--- src/rtl/cu_fsm_mc_pkg.sv ---
// Shared types for the OTTER multicycle control unit: opcode and state
// encodings plus the fault codes reported on the fault output.
package otter_cu_pkg;

   typedef enum logic [6:0] {
      OPC_LUI    = 7'b0110111,
      OPC_AUIPC  = 7'b0010111,
      OPC_JAL    = 7'b1101111,
      OPC_JALR   = 7'b1100111,
      OPC_BRANCH = 7'b1100011,
      OPC_LOAD   = 7'b0000011,
      OPC_STORE  = 7'b0100011,
      OPC_OP_IMM = 7'b0010011,
      OPC_OP     = 7'b0110011,
      OPC_SYSTEM = 7'b1110011
   } opcode_t;

   typedef enum logic [2:0] {
      ST_INIT,
      ST_FETCH,
      ST_EXEC,
      ST_WB,
      ST_INTR,
      ST_FAULT
   } state_t;

   localparam logic [1:0] FLT_NONE    = 2'b00;
   localparam logic [1:0] FLT_ILLEGAL = 2'b01;
   localparam logic [1:0] FLT_MEMTO   = 2'b10;

endpackage

--- src/rtl/cu_fsm_mc_watchdog.sv ---
// Memory-wait watchdog: counts stalled cycles and flags the cycle on which
// the MEM_TIMEOUT-th consecutive wait occurs. MEM_TIMEOUT=0 disables it.
module cu_mem_watchdog #(
   parameter int unsigned MEM_TIMEOUT = 16
) (
   input  logic clk,
   input  logic rst,
   input  logic clr,
   input  logic en,
   output logic timeout
);

   generate
      if (MEM_TIMEOUT == 0) begin : g_off
         logic unused;
         assign unused  = ^{clk, rst, clr, en};
         assign timeout = 1'b0;
      end else begin : g_on
         localparam int unsigned CW = $clog2(MEM_TIMEOUT + 1);
         logic [CW-1:0] cnt;

         always_ff @(posedge clk) begin
            if (rst || clr) cnt <= '0;
            else if (en)    cnt <= cnt + CW'(1);
         end

         // Fires combinationally so the FSM leaves on the Nth wait cycle itself.
         assign timeout = en && (cnt == CW'(MEM_TIMEOUT - 1));
      end
   endgenerate

endmodule

--- src/rtl/cu_fsm_mc.sv ---
// OTTER RV32I multicycle control unit: fetch/exec/writeback sequencing with
// memory handshake, watchdog, interrupt entry, SYSTEM decode and fault trap.
module cu_fsm_mc
   import otter_cu_pkg::*;
#(
   parameter int unsigned MEM_TIMEOUT = 16,
   parameter int unsigned INTR_EN     = 1,
   parameter int unsigned INSTRET_W   = 32
) (
   input  logic                 CLK,
   input  logic                 RST,
   input  logic [6:0]           opcode,
   input  logic [2:0]           func3,
   input  logic                 mem_rdy,
   input  logic                 intr,
   input  logic                 mie,
   output logic                 PCWRITE,
   output logic                 REGWRITE,
   output logic                 memWE2,
   output logic                 memRDEN1,
   output logic                 memRDEN2,
   output logic                 PC_reset,
   output logic                 csr_WE,
   output logic                 int_taken,
   output logic                 mret_exec,
   output logic [1:0]           fault,
   output logic [INSTRET_W-1:0] instret
);

   state_t  ps, ns;
   opcode_t opc;
   logic [1:0] fault_q, fault_nxt;
   logic wait_en, timeout, retire;

   assign opc   = opcode_t'(opcode);
   assign fault = fault_q;

   assign wait_en = !mem_rdy &&
                    ((ps == ST_FETCH) ||
                     ((ps == ST_EXEC) && ((opc == OPC_LOAD) || (opc == OPC_STORE))));

   cu_mem_watchdog #(.MEM_TIMEOUT(MEM_TIMEOUT)) u_wdog (
      .clk     (CLK),
      .rst     (RST),
      .clr     (ns != ps),
      .en      (wait_en),
      .timeout (timeout)
   );

   always_ff @(posedge CLK) begin
      if (RST) begin
         ps      <= ST_INIT;
         fault_q <= FLT_NONE;
         instret <= '0;
      end else begin
         ps      <= ns;
         fault_q <= fault_nxt;
         if (retire) instret <= instret + INSTRET_W'(1);
      end
   end

   always_comb begin
      ns        = ps;
      fault_nxt = fault_q;
      PCWRITE   = 1'b0;
      REGWRITE  = 1'b0;
      memWE2    = 1'b0;
      memRDEN1  = 1'b0;
      memRDEN2  = 1'b0;
      PC_reset  = 1'b0;
      csr_WE    = 1'b0;
      int_taken = 1'b0;
      mret_exec = 1'b0;

      case (ps)
         ST_INIT: begin
            PC_reset = 1'b1;
            ns       = ST_FETCH;
         end
         ST_FETCH: begin
            memRDEN1 = 1'b1;
            if (mem_rdy) ns = ST_EXEC;
            else if (timeout) begin
               ns        = ST_FAULT;
               fault_nxt = FLT_MEMTO;
            end
         end
         ST_EXEC: begin
            ns = ST_FETCH;
            case (opc)
               OPC_LUI, OPC_AUIPC, OPC_JAL, OPC_JALR, OPC_OP_IMM, OPC_OP: begin
                  PCWRITE  = 1'b1;
                  REGWRITE = 1'b1;
               end
               OPC_BRANCH: PCWRITE = 1'b1;
               OPC_LOAD: begin
                  memRDEN2 = 1'b1;
                  if (mem_rdy) ns = ST_WB;
                  else if (timeout) begin
                     ns        = ST_FAULT;
                     fault_nxt = FLT_MEMTO;
                  end else ns = ST_EXEC;
               end
               OPC_STORE: begin
                  memWE2 = 1'b1;
                  if (mem_rdy) PCWRITE = 1'b1;
                  else if (timeout) begin
                     ns        = ST_FAULT;
                     fault_nxt = FLT_MEMTO;
                  end else ns = ST_EXEC;
               end
               OPC_SYSTEM: begin
                  if (func3 == 3'b000) begin
                     mret_exec = 1'b1;
                     PCWRITE   = 1'b1;
                  end else if (func3 == 3'b100) begin
                     ns        = ST_FAULT;
                     fault_nxt = FLT_ILLEGAL;
                  end else begin
                     csr_WE   = 1'b1;
                     REGWRITE = 1'b1;
                     PCWRITE  = 1'b1;
                  end
               end
               default: begin
                  ns        = ST_FAULT;
                  fault_nxt = FLT_ILLEGAL;
               end
            endcase
         end
         ST_WB: begin
            PCWRITE  = 1'b1;
            REGWRITE = 1'b1;
            ns       = ST_FETCH;
         end
         ST_INTR: begin
            int_taken = 1'b1;
            PCWRITE   = 1'b1;
            ns        = ST_FETCH;
         end
         ST_FAULT: ns = ST_FAULT;
         default:  ns = ST_INIT;
      endcase

      // Interrupts divert only a retiring EXEC/WB cycle, never a memory wait.
      retire = ((ps == ST_EXEC) || (ps == ST_WB)) && PCWRITE;
      if (retire && (INTR_EN != 0) && intr && mie) ns = ST_INTR;
   end

endmodule
--- config.mk ---
export PLATFORM = ihp-sg13g2
export DESIGN_NAME = cu_fsm_mc
export DESIGN_NICKNAME = d
export VERILOG_FILES = /design/src/rtl/cu_fsm_mc_pkg.sv /design/src/rtl/cu_fsm_mc_watchdog.sv /design/src/rtl/cu_fsm_mc.sv
export SDC_FILE = /design/constraint.sdc
export NUM_CORES = 1
export LEC_CHECK = 0
export ABC_AREA = 1
export ABC_CLOCK_PERIOD_IN_PS = 2200
export BUFFER_PORTS_ARGS = -buffer_cell sg13g2_buf_2
export CAP_MARGIN = 20
export CORE_AREA = 20 20 123 126
export CTS_CLUSTER_DIAMETER = 100
export DETAILED_ROUTE_END_ITERATION = 10
export DIE_AREA = 0 0 143 146
export PLACE_DENSITY = 0.71
export SKIP_LAST_GASP = 1
export SYNTH_ARGS = -nofsm -noshare
export SYNTH_HDL_FRONTEND = slang
export SYNTH_SLANG_ARGS = --single-unit
--- constraint.sdc ---
create_clock -name CLK -period 2.2 [get_ports CLK]
set_clock_uncertainty 0.05 [all_clocks]
set_input_delay 0.11 -clock CLK [delete_from_list [all_inputs] [get_ports CLK]]
set_output_delay 0.11 -clock CLK [all_outputs]
set_load 0.05 [all_outputs]
* After elaboration in Yosys (flattened, before gate mapping)
Cells that the tools add are included.
Storage, ports and cells: output and inout port bits 43, word-level logic and storage cells 83, flip-flop bits (word level) 42, input port bits 15
Cells by class: add/sub/neg operators 2, equality and inequality tests 21, reductions and logical operators 20, muxes and demuxes 36
Operators by type and width (number):
- 32-bit by 1-bit adder with 32-bit output, second input constant | 1
- 7-bit equality test, second input constant | 4
- 3-bit 2-to-1 mux | 8
- 3-bit case mux with 4 select lines | 2
- 7-bit by 6-bit equality test with 1-bit output, second input constant | 3
- 1-bit 2-to-1 mux | 16
- 7-bit by 5-bit equality test with 1-bit output, second input constant | 2
- 3-bit equality test, second input constant | 3
- 2-bit 2-to-1 mux | 4
- 7-bit by 2-bit equality test with 1-bit output, second input constant | 1
- 7-bit OR reduction | 1
- 3-bit by 2-bit equality test with 1-bit output, second input constant | 2
- 1-bit logical AND | 6
- 3-bit logical NOT | 2
- 3-bit != test, second input constant | 2
- 1-bit case mux with 2 select lines | 3
- 2-bit case mux with 3 select lines | 1
- 6-bit OR reduction | 1
- 5-bit by 1-bit adder with 5-bit output, second input constant | 1
- 5-bit by 4-bit equality test with 1-bit output, second input constant | 1
- 1-bit logical OR | 4
- 2-bit case mux with 2 select lines | 1
- 4-bit AND reduction | 1
- 2-bit OR reduction | 2
- 7 further kinds | 7

* Depth between registers and ports, before layout
Gate-level depths: netlist (run 1).
depth after elaboration 13, gate-level depth with buffers 20, gate-level depth less buffers 20

* By module
Synthesis (run 1) repeated with hierarchy kept, for this count alone.
Unflattened totals: cell total of the unflattened synthesis 297, area, all modules 4135.0 µm²
Modules (own cells, without submodules):
- cu_fsm_mc | area an instance 3706.8 µm², sequential area each 1812.6 µm², instances 1, cells each 269
- cu_mem_watchdog | area an instance 428.2 µm², sequential area each 244.9 µm², instances 1, cells each 28

* Worst setup path before layout (run 1)
OpenSTA, ideal clock, no wires.
kind flip-flop to flip-flop, start reg ps[2], end reg instret[31], library setup time 118 ps, data required time 2032 ps, setup slack -21 ps, cell stages (with the launch flop) 15, path buffers 0, period minus slack after synthesis 2221 ps, data arrival time 2053 ps, path through dfrbpq_1 -> inv_4 -> nor3_1 -> a21oi_1 -> nand2_1 -> nor2_1 -> nand2_2 -> nand4_1 -> nor3_2 -> nand4_1 -> nor2_2 -> nand2_2 -> nor3_2 -> nand3_1 -> nor2b_1
Between the ends: cells in the longest elaborated chain, start to end 4, elaborated cells on any way between the ends 7, those cells by class 3 x eq/ne; 1 x mux; 3 x reduce/logical
RTL lines:
- start, declared | RTL line cu_fsm_mc.sv:30 | state_t ps, ns;
- start signal, assigned | RTL line cu_fsm_mc.sv:56 | ps <= ns;
- 3-bit by 2-bit equality test with 1-bit output / 3-bit equality test (equally long branches) | RTL line cu_fsm_mc.sv:75 | case (ps)
- 2-bit OR reduction (no source line)
- 1-bit case mux with 2 select lines * | RTL line cu_fsm_mc.sv:75
- net PCWRITE | RTL line cu_fsm_mc.sv:17 | output logic PCWRITE,
- 1-bit logical AND * | RTL line cu_fsm_mc.sv:146 | retire = ((ps == ST_EXEC) || (ps == ST_WB)) && PCWRITE;
- end signal, assigned | RTL line cu_fsm_mc.sv:58 | if (retire) instret <= instret + INSTRET_W'(1);
- end, declared | RTL line cu_fsm_mc.sv:27 | output logic [INSTRET_W-1:0] instret
Mark *: on every way through the listed nets, which the timed path passes. The rest lies on a longest branch. A chain may end at the register's enable or synchronous reset.

* Worst setup path after layout (run 1)
start reg ps[1], end reg instret[25]
Between the ends: cells in the longest elaborated chain, start to end 4, elaborated cells on any way between the ends 7, those cells by class 3 x eq/ne; 1 x mux; 3 x reduce/logical
RTL lines (RTL line):
- 3-bit by 2-bit equality test with 1-bit output / 3-bit equality test (equally long branches) | cu_fsm_mc.sv:75, cu_fsm_mc.sv:146
- 2-bit OR reduction (no source line)
- 1-bit case mux with 2 select lines | cu_fsm_mc.sv:75
- 1-bit logical AND * | cu_fsm_mc.sv:146
Every way passes the cells marked *; elsewhere a longest branch is shown, timed or not.

==> run_summary.xml, run 1 <==
<?xml version="1.0" encoding="UTF-8"?>
<metrics>
  <group name="critical_path">
    <metric name="crit_path_top_delay_cell" unit="">sg13g2_dfrbpq_2</metric>
    <metric name="worstReg2RegStart" unit="">ps[1]</metric>
    <metric name="critPathLaunchType" unit="">flop</metric>
    <metric name="crit_path_cell_trace" unit="">nand2_2 -&gt; nor2_2 -&gt; inv_2 -&gt; nor2_2 -&gt; inv_2 -&gt; nor2b_2 -&gt; nand2_2 -&gt; nand2_2 -&gt; nand4_1 -&gt; buf_2 -&gt; nor3_2 -&gt; nand4_1 -&gt; buf_1 -&gt; nor2_2 -&gt; buf_2 -&gt; nand3_1 -&gt; buf_1 -&gt; inv_1 -&gt; nor2_1 -&gt; nor3_1</metric>
    <metric name="critical-path-max-stage-delay" unit="ns">0.22</metric>
    <metric name="timing.critical_path.required" unit="ns">2.25</metric>
    <metric name="startpoint" unit="">ps[1]</metric>
    <metric name="cp_data_arrival_time" unit="ns">2.11</metric>
    <metric name="worst-setup-path-type" unit="">flop to flop</metric>
    <metric name="timing.critical_path.max_delay_family" unit="">simple AND/OR/NAND/NOR gates</metric>
    <metric name="timing.critical_path.fanout_max" unit="">6</metric>
    <metric name="critical_path_depth" unit="">20</metric>
    <metric name="worstRegToRegCells" unit="">20</metric>
    <metric name="critPathCaptureType" unit="">flop</metric>
    <metric name="path_buf_inv" unit="">7</metric>
  </group>
  <group name="timing">
    <metric name="timing.final.ws_setup" unit="ns">0.140</metric>
    <metric name="drv_fanout" unit="">0</metric>
    <metric name="finalCritPeriodShare" unit="">0.936</metric>
    <metric name="timing_max_transition_violations_final" unit="">0</metric>
    <metric name="final-setup-viol-count" unit="">0</metric>
    <metric name="achievable-frequency" unit="MHz">485</metric>
    <metric name="maxSlewHeadroom" unit="">0.859</metric>
    <metric name="setup-tns-final" unit="ns">0</metric>
    <metric name="holdWs" unit="ns">0.0899</metric>
    <metric name="final-hold-violation-count" unit="">0</metric>
    <metric name="worst-slew-pin-transition" unit="ns">0.354</metric>
    <metric name="final.min_clock_period" unit="ns">2.06</metric>
  </group>
  <group name="logic_synthesis">
    <metric name="synth.avg_cell_area" unit="µm²">13.9</metric>
    <metric name="ys_ff_latch" unit="">42</metric>
    <metric name="synth_top_cells_by_area" unit="">sg13g2_dfrbpq_1 50%, sg13g2_nor2_1 10%, sg13g2_nor3_1 7.2%</metric>
    <metric name="synth_top_cell_by_area" unit="">sg13g2_dfrbpq_1</metric>
    <metric name="synth.lib_cells_used.distinct" unit="">25</metric>
    <metric name="synth-warning-count" unit="">1</metric>
    <metric name="yosys.cell_count.top_type" unit="">sg13g2_nor2_1</metric>
    <metric name="synth_top_area_share" unit="">0.497</metric>
    <metric name="commonest_cells_in_the_netlist" unit="">57 x sg13g2_nor2_1, 46 x sg13g2_inv_1, 42 x sg13g2_dfrbpq_1</metric>
    <metric name="post_synth_inst_count" unit="">298</metric>
    <metric name="synth_area" unit="µm²">4140</metric>
    <metric name="synthFlopType" unit="">sg13g2_dfrbpq_1</metric>
    <metric name="synth.yosys.seq_area_share" unit="">0.497</metric>
  </group>
  <group name="floorplan">
    <metric name="placement_rows" unit="">27</metric>
    <metric name="ios" unit="">58</metric>
    <metric name="core_area" unit="µm²">10500</metric>
    <metric name="chipHeight" unit="µm">146</metric>
    <metric name="floorplan.die.width" unit="µm">143</metric>
    <metric name="initial_core_util" unit="">0.395</metric>
    <metric name="n_tap_cell" unit="">0</metric>
    <metric name="floorplan.die_area" unit="µm²">20900</metric>
  </group>
  <group name="route">
    <metric name="wl_per_cell" unit="µm">19.8</metric>
    <metric name="detailroute.via_count" unit="">2177</metric>
    <metric name="dr.pass1.iters" unit="">4</metric>
    <metric name="drc_errors" unit="">0</metric>
    <metric name="drt_iter0_markers" unit="">101</metric>
    <metric name="antenna_left" unit="">0</metric>
    <metric name="detail_route.wirelength" unit="mm">8.46</metric>
    <metric name="detail_route.vias_per_cell" unit="">5.11</metric>
  </group>
  <group name="placement">
    <metric name="portBuffers" unit="">57</metric>
    <metric name="placedInstanceArea" unit="µm²">4980</metric>
    <metric name="hpwl_reported_at_the_end_of_detailed_placement" unit="mm">6.84</metric>
    <metric name="place.gp.congestion" unit="">0.487</metric>
    <metric name="dpl_worst_slack" unit="ns">0.127</metric>
    <metric name="placed_cells" unit="">398</metric>
  </group>
  <group name="clock_network">
    <metric name="cts_max_path_buffers" unit="">2</metric>
    <metric name="worst_skew_pair.late_latency" unit="ns">0.23</metric>
    <metric name="cts_hold_buffers" unit="">0</metric>
    <metric name="clock_pin_slew_on_the_worst_setup_and_hold_paths" unit="ns">0.05</metric>
    <metric name="clock-root-buffer" unit="">sg13g2_buf_4</metric>
    <metric name="h-tree-depth" unit="">3</metric>
    <metric name="cts_made_buffers" unit="">9</metric>
    <metric name="cts_tree" unit="">built</metric>
    <metric name="clock_sinks" unit="">42</metric>
  </group>
  <group name="hold_path">
    <metric name="hold_path_class" unit="">input port to flop</metric>
    <metric name="hold_path.startpoint" unit="">intr</metric>
    <metric name="hold_path_depth" unit="">3</metric>
  </group>
  <group name="global_route">
    <metric name="first_global_vias" unit="">2212</metric>
    <metric name="pin_count_of_the_biggest_net_entering_global_routing" unit="">9</metric>
    <metric name="wire_length_of_the_first_global_routing_pass" unit="mm">13.3</metric>
    <metric name="grt_remaining_overflow" unit="">0</metric>
    <metric name="grt_antenna_before_repair" unit="">0</metric>
    <metric name="grtUsageTotal" unit="">0.0567</metric>
  </group>
  <group name="power_and_ir_drop">
    <metric name="clock_power_share" unit="">0.232</metric>
    <metric name="comb_power_share" unit="">0.052</metric>
    <metric name="sw_frac_of_total" unit="">0.161</metric>
    <metric name="p_switching" unit="mW">0.234</metric>
    <metric name="irDropWorstVdd" unit="mV">3.57</metric>
    <metric name="cell_internal_pwr" unit="mW">1.22</metric>
    <metric name="part_of_the_power_in_registers" unit="">0.715</metric>
    <metric name="leakagePower" unit="nW">340</metric>
    <metric name="power_density" unit="nW/µm²">276</metric>
  </group>
  <group name="outcome">
    <metric name="outcome" unit="">finished, final reports clean</metric>
  </group>
  <group name="layout">
    <metric name="post_route_cells_drive_above_1_share" unit="">0.223</metric>
    <metric name="final_cell_count_no_fill" unit="">426</metric>
    <metric name="post-route-cell-area" unit="µm²">5260</metric>
    <metric name="area_delta_synth_final" unit="%">27.0</metric>
    <metric name="num-nets-final" unit="">437</metric>
    <metric name="n_antenna_cell" unit="">0</metric>
  </group>
  <group name="run">
    <metric name="max-cap-violations" unit="">0</metric>
  </group>
</metrics>
[registers in the layout (all words and copies together), names as in the netlist]
name             count
instret             32
fault                2
ps                   3
u_wdog.g_on.cnt      5
[layout make-up]
| type | count | area [µm²] |
|---|---|---|
| multi-input combinational | 202 | 1800 |
| tie | 42 | 305 |
| inverter | 50 | 283 |
| timing repair buffer | 75 | 651 |
| clock buffer | 9 | 131 |
| fill | 656 | 5220 |
| sequential | 42 | 2060 |
| clock inverter | 6 | 32.7 |
[path summary, 6_finish.rpt]
check	end	slack, ns
worst min register to register	instret[30]	0.25
worst max-delay path	instret[25]	0.14
worst max register to register	instret[25]	0.14
worst min-delay path	ps[2]	0.09
[power by group through the flow]
stage / Clock, mW / Combinational [mW] / Sequential (mW)
finish: 0.337 / 0.0758 / 1.04
global route: 0.384 / 0.0846 / 1.04
CTS: 0.351 / 0.0736 / 1.04
detailed placement: 0 / 0.0734 / 1.05
global placement: 0 / 0.0723 / 1.05
floorplan: 0 / 0.0469 / 1.05
[placed cells by master, fill, tap and decap left out]
cell type and instances:
sg13g2_and3_1 2, sg13g2_buf_4 9, sg13g2_a21oi_1 13, sg13g2_nand2b_1 1, sg13g2_dfrbpq_1 40, sg13g2_inv_1 52, sg13g2_nor2_1 55, sg13g2_nand2_2 7
sg13g2_nor4_1 6, sg13g2_a221oi_1 1, sg13g2_nand2_1 33, sg13g2_inv_4 1, sg13g2_tiehi 42, sg13g2_nand3_1 13, sg13g2_nor2b_1 6, sg13g2_inv_2 3
sg13g2_dfrbpq_2 2, sg13g2_nor2b_2 3, sg13g2_a21oi_2 1, sg13g2_nor3_2 5, sg13g2_buf_2 59, sg13g2_xor2_1 1, sg13g2_nand4_1 9, sg13g2_nand3b_1 1
sg13g2_o21ai_1 6, sg13g2_and2_1 2, sg13g2_nor3_1 32, sg13g2_nor2_2 5, sg13g2_buf_1 16
[kinds of logic after synthesis]
| group | count (synthesis) | synth area share |
|---|---|---|
| compound gates | 21 | 0.0473 |
| other cells | 1 | 0.00175 |
| xor+xnor | 1 | 0.00350 |
| flops | 42 | 0.497 |
| buf+inv | 53 | 0.0736 |
| simple gates | 180 | 0.377 |
[what timing repair did]
action                     in CTS  in global routing
setup endpoints to repair       0                  8
setup buffers                   0                 13
resized for setup               0                  6
[per-stage QoR]
stage	total power, mW	utilization
2_1_floorplan	1.10	-
3_3_place_gp	1.12	0.475
3_5_place_dp	1.12	0.475
4_1_cts	1.46	0.490
5_1_grt	1.51	0.502
6_report	1.45	0.502
[per-layer routing]
| layer | track usage | wire length, µm | share of wire |
|---|---|---|---|
| Metal5 | 0 | 0 | 0 |
| Metal3 | 0.0889 | 3500 | 0.41 |
| Metal4 | 0 | 146 | 0.017 |
| Metal2 | 0.143 | 4810 | 0.57 |
[worst reg2reg max path: stages, from the launching register on]
cell and delay, ns:
sg13g2_dfrbpq_2 0.22, sg13g2_nand2_2 0.07, sg13g2_nor2_2 0.11, sg13g2_inv_2 0.06, sg13g2_nor2_2 0.07, sg13g2_inv_2 0.05, sg13g2_nor2b_2 0.06, sg13g2_nand2_2 0.05
sg13g2_nand2_2 0.05, sg13g2_nand4_1 0.09, sg13g2_buf_2 0.12, sg13g2_nor3_2 0.14, sg13g2_nand4_1 0.15, sg13g2_buf_1 0.10, sg13g2_nor2_2 0.07, sg13g2_buf_2 0.10
sg13g2_nand3_1 0.11, sg13g2_buf_1 0.10, sg13g2_inv_1 0.04, sg13g2_nor2_1 0.03, sg13g2_nor3_1 0.07
No activity file was read; power rests on OpenSTA's default activity.
==> run 2: changes to the inputs <==
--- a/config.mk
+++ b/config.mk
@@ -6,15 +6,15 @@
 export NUM_CORES = 1
 export LEC_CHECK = 0
 export ABC_AREA = 1
-export ABC_CLOCK_PERIOD_IN_PS = 2200
 export BUFFER_PORTS_ARGS = -buffer_cell sg13g2_buf_2
 export CAP_MARGIN = 20
-export CORE_AREA = 20 20 123 126
+export CORE_AREA = 20 20 114 136
 export CTS_CLUSTER_DIAMETER = 100
 export DETAILED_ROUTE_END_ITERATION = 10
-export DIE_AREA = 0 0 143 146
+export DIE_AREA = 0 0 134 156
 export PLACE_DENSITY = 0.71
 export SKIP_LAST_GASP = 1
+export SLEW_MARGIN = 20
 export SYNTH_ARGS = -nofsm -noshare
 export SYNTH_HDL_FRONTEND = slang
 export SYNTH_SLANG_ARGS = --single-unit
==> run 2 against run 1 <==
Against the previous run: combinational power fell by 2%; clock power hardly changed; count of clock-buffer cells in the layout unchanged; die area grew 0.12%; register-to-register slack gained 0.03 ns; sequential share of layout area about the same; final cell count is 0.23% lower; total power decreased by 0.32%; routed wire length decreased by 2.6%; maximum frequency rose by 1.4%; first-iteration DRC count increased by 15%.
==> run_summary.xml, run 2 (synthesis gave the netlist of run 1 again) <==
<?xml version="1.0" encoding="UTF-8"?>
<metrics>
  <group name="outcome">
    <metric name="outcome" unit="">finished, final reports clean</metric>
  </group>
  <group name="critical_path">
    <metric name="path_buf_inv" unit="">5</metric>
    <metric name="crit_path_top_delay_cell" unit="">sg13g2_dfrbpq_1</metric>
    <metric name="timing.critical_path.max_delay_family" unit="">simple AND/OR/NAND/NOR gates</metric>
    <metric name="critPathCaptureType" unit="">flop</metric>
    <metric name="cp_data_arrival_time" unit="ns">2.08</metric>
    <metric name="timing.critical_path.fanout_max" unit="">5</metric>
    <metric name="critical-path-max-stage-delay" unit="ns">0.21</metric>
    <metric name="timing.critical_path.required" unit="ns">2.25</metric>
    <metric name="worst-setup-path-type" unit="">flop to flop</metric>
    <metric name="crit_path_cell_trace" unit="">inv_4 -&gt; nand2_2 -&gt; nor2_2 -&gt; inv_2 -&gt; nor2_2 -&gt; inv_2 -&gt; nor2b_2 -&gt; nand2_2 -&gt; nand2_2 -&gt; nand4_1 -&gt; nor3_2 -&gt; nand4_1 -&gt; buf_2 -&gt; nor2_2 -&gt; buf_2 -&gt; nand3_1 -&gt; nor2_1 -&gt; nor2_1 -&gt; nor3_1</metric>
    <metric name="critPathLaunchType" unit="">flop</metric>
  </group>
  <group name="clock_network">
    <metric name="h-tree-depth" unit="">3</metric>
    <metric name="cts_made_buffers" unit="">9</metric>
    <metric name="cts_max_path_buffers" unit="">2</metric>
    <metric name="clock_pin_slew_on_the_worst_setup_and_hold_paths" unit="ns">0.04</metric>
    <metric name="cts_tree" unit="">built</metric>
    <metric name="worst_skew_pair.late_latency" unit="ns">0.23</metric>
    <metric name="clock_sinks" unit="">42</metric>
    <metric name="clock-root-buffer" unit="">sg13g2_buf_4</metric>
  </group>
  <group name="route">
    <metric name="top_layer_used" unit="">Metal4</metric>
    <metric name="detailroute.via_count" unit="">2137</metric>
    <metric name="route.layer.metal2.wl" unit="mm">4.50</metric>
    <metric name="drc_errors" unit="">0</metric>
    <metric name="wl_per_cell" unit="µm">19.4</metric>
    <metric name="length_of_routed_metal4_wiring" unit="µm">144</metric>
    <metric name="drt_iter0_markers" unit="">116</metric>
    <metric name="wl_metal3" unit="mm">3.59</metric>
    <metric name="detail_route.vias_per_cell" unit="">5.03</metric>
    <metric name="dr.pass1.iters" unit="">4</metric>
    <metric name="antenna_left" unit="">0</metric>
    <metric name="detail_route.wirelength" unit="mm">8.24</metric>
  </group>
  <group name="floorplan">
    <metric name="core_area" unit="µm²">10300</metric>
    <metric name="n_tap_cell" unit="">0</metric>
    <metric name="placement_rows" unit="">29</metric>
    <metric name="initial_core_util" unit="">0.404</metric>
    <metric name="floorplan.die_area" unit="µm²">20900</metric>
    <metric name="ios" unit="">58</metric>
    <metric name="chipHeight" unit="µm">156</metric>
    <metric name="floorplan.die.width" unit="µm">134</metric>
  </group>
  <group name="layout">
    <metric name="post_route_cells_drive_above_1_share" unit="">0.219</metric>
    <metric name="multi_input_area" unit="µm²">1790</metric>
    <metric name="top_register" unit="">instret</metric>
    <metric name="final_cell_count_no_fill" unit="">425</metric>
    <metric name="largestRegisters" unit="">instret x32, u_wdog.g_on.cnt x5, ps x3</metric>
    <metric name="n_antenna_cell" unit="">0</metric>
    <metric name="num-nets-final" unit="">436</metric>
    <metric name="area_delta_synth_final" unit="%">26.9</metric>
    <metric name="leading_cell_type_in_the_layout_fill_and_taps_excluded" unit="">sg13g2_buf_2</metric>
    <metric name="area.sequential" unit="µm²">2060</metric>
    <metric name="flip_flop_count_of_the_largest_register_all_copies_and_words_added" unit="">32</metric>
    <metric name="layout.cells.most_common_list" unit="">59 x sg13g2_buf_2, 56 x sg13g2_nor2_1, 52 x sg13g2_inv_1, 42 x sg13g2_tiehi, 41 x sg13g2_dfrbpq_1</metric>
    <metric name="nFillCells" unit="">639</metric>
  </group>
  <group name="global_route">
    <metric name="wire_length_of_the_first_global_routing_pass" unit="mm">13.2</metric>
    <metric name="grt_antenna_before_repair" unit="">0</metric>
    <metric name="first_global_vias" unit="">2144</metric>
    <metric name="pin_count_of_the_biggest_net_entering_global_routing" unit="">9</metric>
    <metric name="grtUsageTotal" unit="">0.0567</metric>
    <metric name="grt_remaining_overflow" unit="">0</metric>
  </group>
  <group name="placement">
    <metric name="hpwl_reported_at_the_end_of_detailed_placement" unit="mm">6.77</metric>
    <metric name="portBuffers" unit="">57</metric>
    <metric name="placed_cells" unit="">400</metric>
    <metric name="place.gp.congestion" unit="">0.525</metric>
  </group>
  <group name="timing">
    <metric name="final.min_clock_period" unit="ns">2.03</metric>
    <metric name="setup_repair_after_global_routing_missed_its_margin" unit="">no</metric>
    <metric name="final-hold-violation-count" unit="">0</metric>
    <metric name="maxSlewHeadroom" unit="">0.860</metric>
    <metric name="worst-slew-pin-transition" unit="ns">0.351</metric>
    <metric name="achievable-frequency" unit="MHz">492</metric>
    <metric name="finalCritPeriodShare" unit="">0.923</metric>
    <metric name="timing_max_transition_violations_final" unit="">0</metric>
    <metric name="final-setup-viol-count" unit="">0</metric>
    <metric name="setup-tns-final" unit="ns">0</metric>
    <metric name="drv_fanout" unit="">0</metric>
  </group>
  <group name="run">
    <metric name="max-cap-violations" unit="">0</metric>
  </group>
  <group name="hold_path">
    <metric name="hold_path_class" unit="">input port to flop</metric>
  </group>
  <group name="power_and_ir_drop">
    <metric name="power_density" unit="nW/µm²">275</metric>
    <metric name="irDropWorstVdd" unit="mV">1.94</metric>
    <metric name="leakagePower" unit="nW">325</metric>
  </group>
</metrics>
-- run 2: cell types whose count changed in the layout (fill, tap and decap cells not counted) --
| cell | change |
|---|---|
| sg13g2_buf_1 | -2 |
| sg13g2_a21oi_1 | +1 |
| sg13g2_nor2_1 | +1 |
| sg13g2_dfrbpq_2 | -1 |
| sg13g2_nor2_2 | -1 |
| sg13g2_a21oi_2 | -1 |
| sg13g2_nor3_1 | -1 |
| sg13g2_dlygate4sd3_1 | +1 |
| sg13g2_dfrbpq_1 | +1 |
| sg13g2_nor3_2 | +1 |
-- run 2: routing by layer --
layer / vias to the layer above / GRT usage
Metal4: 0 / 0
Metal1: 1203 / -
Metal3: 23 / 0.0866
Metal5: - / 0
Metal2: 911 / 0.148
-- run 2: layout make-up --
cell class	count	share of cell area
Tie cell	42	0.0580
Timing Repair Buffer	74	0.124
Inverter	50	0.0538
Clock inverter	6	0.00621
Multi-Input combinational cell	202	0.341
Sequential cell	42	0.392
Clock buffer	9	0.0248
-- run 2: worst paths after layout --
kind	startpoint	endpoint	slack, ns	cells after the start
worst max-delay path	ps[2]	instret[26]	0.17	19
worst min-delay path	intr	ps[2]	0.08	3
worst max register to register	ps[2]	instret[26]	0.17	19
worst min register to register	instret[30]	instret[30]	0.25	2
-- run 2: worst reg2reg max path, stage by stage (launching register included) --
cell and delay, ns:
sg13g2_dfrbpq_1 0.21, sg13g2_inv_4 0.05, sg13g2_nand2_2 0.06, sg13g2_nor2_2 0.11, sg13g2_inv_2 0.06, sg13g2_nor2_2 0.08
sg13g2_inv_2 0.05, sg13g2_nor2b_2 0.07, sg13g2_nand2_2 0.05, sg13g2_nand2_2 0.05, sg13g2_nand4_1 0.17, sg13g2_nor3_2 0.15
sg13g2_nand4_1 0.13, sg13g2_buf_2 0.11, sg13g2_nor2_2 0.07, sg13g2_buf_2 0.10, sg13g2_nand3_1 0.09, sg13g2_nor2_1 0.10
sg13g2_nor2_1 0.05, sg13g2_nor3_1 0.08
-- run 2: repair_timing --
action	4_1_cts	5_1_grt
setup endpoints to repair	0	8
hold buffers	1	0
gates resized for setup	0	4
endpoints found under the hold margin	2	0
setup buffers	0	9
-- run 2: per-stage QoR --
stage	cell area [µm²]	setup WS, ns	power (mW)	hold WS (ns)	util
final	5260	0.169	1.45	0.0815	0.512
after global routing	5260	0.0106	1.50	0.0746	0.512
after global placement	4990	0.211	1.12	0.239	0.487
after CTS	5170	0.0867	1.46	0.0741	0.504
after floorplan	4450	0.0941	1.10	0.196	-
after detailed placement	4990	0.107	1.12	0.240	0.487
-- run 2: power by group --
| group | switching, mW | internal [mW] | total, mW |
|---|---|---|---|
| Sequential | 0.00355 | 1.03 | 1.04 |
| Clock | 0.175 | 0.158 | 0.334 |
| Combinational | 0.0504 | 0.0238 | 0.0743 |
==> run 3: changes to the inputs <==
--- a/config.mk
+++ b/config.mk
@@ -6,12 +6,13 @@
 export NUM_CORES = 1
 export LEC_CHECK = 0
 export ABC_AREA = 1
-export BUFFER_PORTS_ARGS = -buffer_cell sg13g2_buf_2
+export BUFFER_PORTS_ARGS = -buffer_cell sg13g2_buf_4
 export CAP_MARGIN = 20
 export CORE_AREA = 20 20 114 136
 export CTS_CLUSTER_DIAMETER = 100
 export DETAILED_ROUTE_END_ITERATION = 10
 export DIE_AREA = 0 0 134 156
+export GPL_TIMING_DRIVEN = 0
 export PLACE_DENSITY = 0.71
 export SKIP_LAST_GASP = 1
 export SLEW_MARGIN = 20
==> run 3 against run 2 <==
Against the previous run: sequential share of layout area is 2.1 points lower; register-to-register slack lost 0.06 ns; core utilization up 3.0 points; global-route usage is 0.18 points lower; first-iteration DRC count shrank 33%; design area is 5.8% higher; count of clock-buffer cells in the layout unchanged; sequential power barely moved; worst hold slack got worse by 0.0032 ns; critical path depth unchanged; via count increased by 0.61%; clock power about the same; critical path type unchanged; highest routed layer unchanged.
==> run_summary.xml, run 3 (synthesis gave the netlist of run 1 again) <==
<?xml version="1.0" encoding="UTF-8"?>
<metrics>
  <group name="timing">
    <metric name="setup-tns-final" unit="ns">0</metric>
    <metric name="drv_fanout" unit="">0</metric>
    <metric name="final.min_clock_period" unit="ns">2.09</metric>
    <metric name="setup_repair_after_global_routing_missed_its_margin" unit="">no</metric>
    <metric name="maxSlewHeadroom" unit="">0.880</metric>
    <metric name="worst-slew-pin-transition" unit="ns">0.301</metric>
    <metric name="achievable-frequency" unit="MHz">479</metric>
    <metric name="final-hold-violation-count" unit="">0</metric>
    <metric name="finalCritPeriodShare" unit="">0.949</metric>
    <metric name="final-setup-viol-count" unit="">0</metric>
    <metric name="timing_max_transition_violations_final" unit="">0</metric>
  </group>
  <group name="route">
    <metric name="detail_route.wirelength" unit="mm">8.17</metric>
    <metric name="antenna_left" unit="">0</metric>
    <metric name="detailroute.via_count" unit="">2150</metric>
    <metric name="wl_per_cell" unit="µm">19.2</metric>
    <metric name="drc_errors" unit="">0</metric>
    <metric name="dr.pass1.iters" unit="">4</metric>
    <metric name="drt_iter0_markers" unit="">78</metric>
    <metric name="detail_route.vias_per_cell" unit="">5.05</metric>
  </group>
  <group name="clock_network">
    <metric name="clock-root-buffer" unit="">sg13g2_buf_4</metric>
    <metric name="h-tree-depth" unit="">3</metric>
    <metric name="clock_pin_slew_on_the_worst_setup_and_hold_paths" unit="ns">0.04</metric>
    <metric name="cts_tree" unit="">built</metric>
    <metric name="worst_skew_pair.late_latency" unit="ns">0.23</metric>
    <metric name="cts_max_path_buffers" unit="">2</metric>
    <metric name="clock_sinks" unit="">42</metric>
    <metric name="cts_made_buffers" unit="">9</metric>
    <metric name="cts_hold_buffers" unit="">0</metric>
  </group>
  <group name="run">
    <metric name="max-cap-violations" unit="">0</metric>
  </group>
  <group name="critical_path">
    <metric name="critPathCaptureType" unit="">flop</metric>
    <metric name="cp_data_arrival_time" unit="ns">2.15</metric>
    <metric name="worst-setup-path-type" unit="">flop to flop</metric>
    <metric name="critPathLaunchType" unit="">flop</metric>
    <metric name="timing.critical_path.fanout_max" unit="">5</metric>
    <metric name="timing.critical_path.required" unit="ns">2.27</metric>
  </group>
  <group name="placement">
    <metric name="hpwl_reported_at_the_end_of_detailed_placement" unit="mm">6.65</metric>
    <metric name="placedInstanceArea" unit="µm²">5300</metric>
    <metric name="place.gp.congestion" unit="">0.522</metric>
    <metric name="placed_cells" unit="">399</metric>
    <metric name="portBuffers" unit="">57</metric>
  </group>
  <group name="floorplan">
    <metric name="initial_core_util" unit="">0.404</metric>
    <metric name="ios" unit="">58</metric>
    <metric name="floorplan.die.width" unit="µm">134</metric>
    <metric name="n_tap_cell" unit="">0</metric>
    <metric name="chipHeight" unit="µm">156</metric>
    <metric name="floorplan.die_area" unit="µm²">20900</metric>
    <metric name="core_area" unit="µm²">10300</metric>
    <metric name="placement_rows" unit="">29</metric>
  </group>
  <group name="layout">
    <metric name="post_route_cells_drive_above_1_share" unit="">0.218</metric>
    <metric name="n_antenna_cell" unit="">0</metric>
    <metric name="leading_cell_type_in_the_layout_fill_and_taps_excluded" unit="">sg13g2_buf_4</metric>
    <metric name="top_register" unit="">instret</metric>
    <metric name="largestRegisters" unit="">instret x32, u_wdog.g_on.cnt x5, ps x3</metric>
    <metric name="num-nets-final" unit="">437</metric>
    <metric name="nFillCells" unit="">627</metric>
    <metric name="area_delta_synth_final" unit="%">34.3</metric>
    <metric name="post-route-cell-area" unit="µm²">5560</metric>
    <metric name="layout.cells.most_common_list" unit="">66 x sg13g2_buf_4, 57 x sg13g2_nor2_1, 52 x sg13g2_inv_1, 42 x sg13g2_tiehi, 40 x sg13g2_dfrbpq_1</metric>
    <metric name="final_cell_count_no_fill" unit="">426</metric>
    <metric name="flip_flop_count_of_the_largest_register_all_copies_and_words_added" unit="">32</metric>
  </group>
  <group name="power_and_ir_drop">
    <metric name="irDropWorstVdd" unit="mV">2.25</metric>
    <metric name="leakagePower" unit="nW">314</metric>
    <metric name="power_density" unit="nW/µm²">262</metric>
    <metric name="fin_total_pwr" unit="mW">1.46</metric>
  </group>
  <group name="global_route">
    <metric name="grt_remaining_overflow" unit="">0</metric>
    <metric name="first_global_vias" unit="">2075</metric>
    <metric name="grt_antenna_before_repair" unit="">0</metric>
    <metric name="pin_count_of_the_biggest_net_entering_global_routing" unit="">9</metric>
    <metric name="wire_length_of_the_first_global_routing_pass" unit="mm">12.5</metric>
    <metric name="grtUsageTotal" unit="">0.0549</metric>
  </group>
  <group name="hold_path">
    <metric name="hold_path_class" unit="">input port to flop</metric>
  </group>
  <group name="outcome">
    <metric name="outcome" unit="">finished, final reports clean</metric>
  </group>
</metrics>
[run 3: where the power goes]
| group | switching (mW) | internal, mW |
|---|---|---|
| Combinational | 0.0527 | 0.0320 |
| Sequential | 0.00331 | 1.03 |
| Clock | 0.176 | 0.158 |
| Total | 0.232 | 1.23 |
[run 3: area by class of cell]
cell class	instances	area, µm²	area share
flip-flops and latches	42	2060	0.370
multi-input cells	202	1790	0.322
repair buffers	72	940	0.169
tie cells	42	305	0.0548
inverters	50	283	0.0509
clock buffers	9	131	0.0235
clock inverters	6	32.7	0.00587
plain buffers	3	21.8	0.00391
[run 3: metal layers]
layer   global-route usage  vias to the layer above  wire length [µm]
Metal3              0.0837                       14              3440
Metal4                   0                        0                57
Metal1                   -                     1210                 -
Metal5                   0                        -                 0
Metal2               0.143                      926              4670
[run 3: critical path: stages (launching register included)]
cell and delay [ns]:
sg13g2_dfrbpq_2 0.20, sg13g2_inv_4 0.04, sg13g2_nand2_2 0.05, sg13g2_nor2_2 0.11, sg13g2_inv_2 0.05, sg13g2_nor2_2 0.07, sg13g2_inv_2 0.05, sg13g2_nor2b_2 0.07
sg13g2_nand2_2 0.06, sg13g2_nand2_2 0.06, sg13g2_nand4_1 0.09, sg13g2_buf_2 0.12, sg13g2_nor3_2 0.14, sg13g2_nand4_1 0.12, sg13g2_buf_2 0.13, sg13g2_nor2_2 0.10
sg13g2_nand2_2 0.08, sg13g2_nor3_2 0.17, sg13g2_nand3_1 0.12, sg13g2_nor2b_1 0.09
[run 3: what timing repair did]
action                     in CTS  in global routing
pin swaps                       1                  6
setup endpoints to repair       1                  9
gates resized for setup         1                  3
setup buffers                   1                 11
cloned                          0                  0
[run 3: path summary, 6_finish.rpt]
check / slack (ns) / depth (start not counted) / from / to
hold reg to reg: 0.25 / 2 / instret[30] / instret[30]
hold / removal: 0.08 / 3 / intr / ps[2]
setup / recovery: 0.11 / 19 / ps[2] / instret[31]
setup reg to reg: 0.11 / 19 / ps[2] / instret[31]
[run 3: stage by stage]
stage          worst slack [ns]  utilization  hold WS [ns]
3_5_place_dp           0.000207        0.516         0.244
4_1_cts                  0.0319        0.534        0.0706
3_3_place_gp             0.0391        0.514         0.245
5_1_grt                0.000823        0.542        0.0663
2_1_floorplan            0.0941            -         0.196
6_report                  0.113        0.542        0.0783
